$ cat config.mk
export PLATFORM = asap7
export DESIGN_NAME = urv_imem_arbiter
export DESIGN_NICKNAME = d
export VERILOG_FILES = /design/src/rtl/urv_defs.sv /design/src/rtl/urv_imem_arbiter.sv
export SDC_FILE = /design/constraint.sdc
export NUM_CORES = 1
export LEC_CHECK = 0
export BUFFER_PORTS_ARGS = -buffer_cell BUFx2_ASAP7_75t_R
export CAP_MARGIN = 30
export CELL_PAD_IN_SITES_DETAIL_PLACEMENT = 1
export CELL_PAD_IN_SITES_GLOBAL_PLACEMENT = 2
export CORE_AREA = 1.2 1.2 15.5 15.7
export CORNER = BC
export CTS_CLUSTER_DIAMETER = 5
export DETAILED_ROUTE_END_ITERATION = 16
export DIE_AREA = 0 0 16.7 16.9
export PLACE_DENSITY_LB_ADDON = 0.25
export SLEW_MARGIN = 15
export SYNTH_ARGS = -nofsm -noshare
export SYNTH_HDL_FRONTEND = slang
export SYNTH_SLANG_ARGS = --single-unit
$ cat constraint.sdc
# times in ps, capacitances in fF
create_clock -name clk_i -period 285 [get_ports clk_i]
set_clock_uncertainty 15 [all_clocks]
set_input_delay 14.25 -clock clk_i [delete_from_list [all_inputs] [get_ports clk_i]]
set_output_delay 14.25 -clock clk_i [all_outputs]
set_load 3 [all_outputs]
$ cat src/rtl/urv_defs.sv
// Shared definitions for the instruction-memory arbiter: FSM encoding and
// round-robin turn values.
package urv_defs;

  typedef enum logic [1:0] {
    IDLE   = 2'd0,
    F_WAIT = 2'd1,
    H_WAIT = 2'd2
  } arb_state_t;

  localparam logic FETCH = 1'b0;
  localparam logic HOST  = 1'b1;

endpackage

$ cat src/rtl/urv_imem_arbiter.sv
// Instruction-memory arbiter: shares one memory port between the fetch unit
// and a host/debug loader, one transaction in flight, round-robin between the
// two. Fetch responses whose address no longer matches the live fetch address
// are dropped.
module urv_imem_arbiter
  import urv_defs::*;
#(
  parameter int g_addr_width = 32
) (
  input  logic                    clk_i,
  input  logic                    rst_i,
  // fetch side
  input  logic                    f_req_i,
  input  logic [g_addr_width-1:0] f_addr_i,
  output logic [31:0]             im_data_o,
  output logic                    im_valid_o,
  // host side
  input  logic                    h_req_i,
  input  logic                    h_we_i,
  input  logic [g_addr_width-1:0] h_addr_i,
  input  logic [31:0]             h_wdata_i,
  output logic                    h_ack_o,
  output logic [31:0]             h_rdata_o,
  // memory side
  output logic                    mem_req_o,
  output logic                    mem_we_o,
  output logic [g_addr_width-1:0] mem_addr_o,
  output logic [31:0]             mem_wdata_o,
  input  logic [31:0]             mem_rdata_i,
  input  logic                    mem_valid_i
);

  arb_state_t              state_q, state_d;
  logic                    turn_q, turn_d;
  logic [g_addr_width-1:0] f_addr_q;
  logic                    sel_host;
  logic                    fetch_issue;
  logic                    host_done;

  // Fetch data passes straight through; only the valid is qualified.
  assign im_data_o = mem_rdata_i;

  // Next-state, issue mux and response qualification.
  always_comb begin
    state_d     = state_q;
    turn_d      = turn_q;
    mem_req_o   = 1'b0;
    mem_we_o    = 1'b0;
    mem_addr_o  = f_addr_i;
    mem_wdata_o = '0;
    im_valid_o  = 1'b0;
    fetch_issue = 1'b0;
    host_done   = 1'b0;
    // Host wins when it is alone, or when both ask and it holds the turn.
    sel_host    = h_req_i && (!f_req_i || (turn_q == HOST));

    case (state_q)
      IDLE: begin
        if (f_req_i || h_req_i) begin
          mem_req_o = 1'b1;
          if (sel_host) begin
            mem_we_o    = h_we_i;
            mem_addr_o  = h_addr_i;
            mem_wdata_o = h_wdata_i;
            state_d     = H_WAIT;
          end else begin
            fetch_issue = 1'b1;
            state_d     = F_WAIT;
          end
        end
      end
      F_WAIT: begin
        if (mem_valid_i) begin
          // A branch while in flight makes the returning word stale.
          im_valid_o = (f_addr_q == f_addr_i) && f_req_i;
          state_d    = IDLE;
          turn_d     = HOST;
        end
      end
      H_WAIT: begin
        if (mem_valid_i) begin
          host_done = 1'b1;
          state_d   = IDLE;
          turn_d    = FETCH;
        end
      end
      default: state_d = IDLE;
    endcase
  end

  // State, turn, captured fetch address and registered host response.
  always_ff @(posedge clk_i) begin
    if (rst_i) begin
      state_q   <= IDLE;
      turn_q    <= FETCH;
      f_addr_q  <= '0;
      h_ack_o   <= 1'b0;
      h_rdata_o <= '0;
    end else begin
      state_q <= state_d;
      turn_q  <= turn_d;
      h_ack_o <= host_done;
      if (fetch_issue) f_addr_q  <= f_addr_i;
      if (host_done)   h_rdata_o <= mem_rdata_i;
    end
  end

endmodule

==> summary.txt <==
Run status
  – Status: complete, no violations

Logic synthesis
  – Area leader, netlist: DFFHQNx1
  – Adder-cell area share of the yosys netlist: 0%
  – Post-synthesis sequential area ratio: between 30% and 40%
  – Yosys cell types: 26
  – Mapped Nets: around 560
  – YS warnings: 1
  – Synth top area cells: DFFHQNx1 (37%), AND2x2 (11%), OA211x2 (8.4%)
  – Main combinational cell family by area after synthesis: compound AO/OA/AOI/OAI gates
  – Post-Syn Area: between 50 and 60 um^2
  – Complex-gate fraction of the synthesized area: between 20% and 30%
  – Mean Syn Cell Area: 0.127 um^2
  – Simple-gate share of the synthesized area: between 20% and 30%
  – XOR/XNOR Fraction of Synth Area: between 5 and 6%
  – Share of the synthesized area in the top cell type: around 37%
  – Yosys reg bits: a little under 70
  – Post-synthesis instance total: roughly 430

Worst setup path
  – Slowest Stage Delay on Critical Path: around 52 ps
  – Crit path from: state_q[1]$_SDFFE_PP0P_
  – Ordered cell list for the critical path: NAND2x1, OR3x2, BUFx6f, AO21x1, BUFx2
  – Crit path kind: flop to primary output
  – CP arrival: 238 ps
  – Worst-path maximum fanout: 21
  – RR Startpoint: state_q[1]$_SDFFE_PP0P_
  – Crit start category: flop
  – Worst Setup End Kind: primary output
  – Worst path required time: approximately 260 ps
  – Critical-path top delay cell: DFFHQNx1

Floorplanning
  – Core area: 204 um^2
  – Rows: 53
  – Initial Util: 26.4%
  – Die Area: between 200 and 300 um^2
  – # IOs: between 200 and 300
  – Die span in y: between 15 and 20 um
  – Die W: around 17 um

Detailed routing
  – WL final: 2000 um
  – 1st-pass router iterations: 4
  – Vias/cell: ~5.9
  – Initial drt markers: 42
  – Vias: 5682
  – DR DRC count: 0
  – Routed length per instance: between 2 and 2.5 um
  – ANT nets after route: 0

STA
  – Period minus WS final: around 270 ps
  – Setup violators final: 0
  – Least-Margin Pin Slew: 127 ps
  – Worst slew margin: about three fifths
  – Pins over their slew limit: 0
  – Setup TNS: 0 ps
  – RSZ-0062 raised after global routing: no
  – Fin. Hold Viols: 0
  – Crit share post-route: 93.6%
  – FMAX: between 3000 and 4000 MHz

Worst hold path
  – Hold crit path type: primary input to flop
  – HP Start: f_addr_i[28]

Finish
  – Sequential cell area: between 15 and 20 um^2
  – Finished Layout Cells: 968
  – Number of fill cells: approximately 1500
  – Post-layout util: between 40% and 50%
  – Final instance area: about 90 um^2
  – Nets@finish: 992
  – Antenna cells: 0
  – Area growth syn-to-layout: 67.6%
  – Multi-input gate area: around 27 um^2
  – Share of cells above drive strength 1: between 70% and 80%

Power
  – Pwr Density: ~14000 nW/um^2
  – VDD IR max: about 4.7 mV
  – P_leak: 0.0576 uW

Place
  – Placed wire-length estimate: 1400 um
  – RePlAce Congestion: between 0.5 and 0.6
  – Post-Place Cells: about 740
  – Placed inst area: 71.9 um^2
  – Port Buf Inserts: between 200 and 300

Global route
  – First-pass GRT wire length: around 2900 um
  – Vias in the first global route: roughly 5700
  – Grt ovf: 0
  – Pin count of the biggest net entering global routing: 66
  – Global-route usage over all layers: between 8 and 9%

CTS
  – Clock Latency Late Sink: between 40 and 50 ps
  – CTS Sinks: between 60 and 70
  – Max Root-Sink Buffers: 2
  – Clock root cell: BUFx4
  – CTS tree: built
  – TritonCTS Buffers: 9
  – CTS H-tree lvls: 3
  – Clk pin slew, worst setup/hold paths: approximately 18 ps

Flow run
  – Max cap viols: 0
[path summary, 6_finish.rpt]
path / to / slack [ps] / depth (start not counted)
worst max-delay path: mem_addr_o[2] / 18 / 5
worst min-delay path: f_addr_q[28]$_SDFFE_PP0P_ / 1 / 4
worst max register to register: h_rdata_o[26]$_SDFFE_PP0P_ / 64 / 5
worst min register to register: h_rdata_o[7]$_SDFFE_PP0P_ / 41 / 3
[through the flow]
step                      hold WS [ps]  total power (uW)  setup WS (ps)
after global routing            -0.321              1270           8.14
after global placement            13.1               765           66.5
after floorplan                   3.65               674           91.8
after CTS                        -26.2              1220           9.06
final                             1.05              1240           18.2
after detailed placement          13.6               768           63.4
[placed cells by master, fill, tap and decap left out]
cell	count
AND4x1	8
AOI221x1	1
INVx3	2
AO21x1	34
AND3x1	1
AO22x1	32
BUFx2	477
AOI22x1	2
OR3x1	2
NOR3x2	1
OAI21x1	1
OA211x2	39
INVx1	37
XNOR2x2	1
AOI21x1	3
NOR2x1	1
OA22x2	2
AND5x1	1
BUFx3	1
OA21x2	3
BUFx4	9
BUFx6f	4
AND2x2	67
OR3x2	1
BUFx24	4
OR2x2	1
NAND2x1	42
XOR2x2	17
DFFHQNx1	68
[registers in the layout (all words and copies together) (netlist names)]
| name | cells |
|---|---|
| h_rdata_o | 32 |
| state_q | 2 |
| f_addr_q | 32 |
| h_ack_o | 1 |
| turn_q | 1 |
[metal layers]
layer	up-vias	global-route usage, %	routed length (um)
M4	137	4.00	203
M7	-	0	0
M1	2263	-	-
M2	2927	16.5	767
M6	0	0	0
M3	355	15.5	912
M5	0	3.12	118
[area by class of cell]
class                           instances  area share, %
Timing Repair Buffer                  482           39.3
Inverter                               37           1.79
Clock inverter                          2          0.162
Sequential cell                        68           22.0
Tap cell                              106           3.42
Multi-Input combinational cell        260           30.4
Clock buffer                           13           2.96
[report_power, final]
part / total (uW) / switching (uW) / leakage [uW] / internal [uW]
Sequential: 424 / 24.2 / 0.0111 / 400
Clock: 409 / 145 / 0.00261 / 265
Combinational: 402 / 175 / 0.0439 / 227
[synthesized netlist by cell type]
| cell type | instances |
|---|---|
| NAND2x1 | 42 |
| NOR3x1 | 1 |
| OR2x2 | 1 |
| OA21x2 | 3 |
| OA22x2 | 2 |
| AND4x1 | 8 |
| AO22x1 | 32 |
| BUFx6f | 1 |
| BUFx3 | 4 |
| AND2x2 | 67 |
| AND3x1 | 1 |
| BUFx2 | 52 |
| XNOR2x2 | 1 |
| NOR2x1 | 1 |
| AOI21x1 | 3 |
| OA211x2 | 39 |
| AND5x1 | 1 |
| AO21x1 | 34 |
| AOI22x1 | 2 |
| DFFHQNx1 | 68 |
| OR3x1 | 3 |
| INVx1 | 37 |
| XOR2x2 | 17 |
| OAI21x1 | 1 |
| BUFx12f | 3 |
| AOI221x1 | 1 |
[cell families after synthesis]
kind of cell              count (synthesis)
DFF                                      68
xor gates and xnor gates                 18
and+or+nand+nor                         125
AOI/OAI and AO/OA                       117
buffers and inverters                    97
[worst max-delay path: cells and delay by family (launching register included)]
kind                   cells  cell delay [ps]
AO/OA/AOI/OAI              1               22
buffers and inverters      2               40
flip-flops                 1               52
AND/OR/NAND/NOR            2               62
[timing repair]
item / 4_1_cts / 5_1_grt
hold endpoints to repair: 67 / 32
endpoints found under the setup margin: 0 / 11
setup buffers: 0 / 0
hold buffers: 154 / 58
resized for setup: 0 / 2
Power figures use the tool's default switching activity.
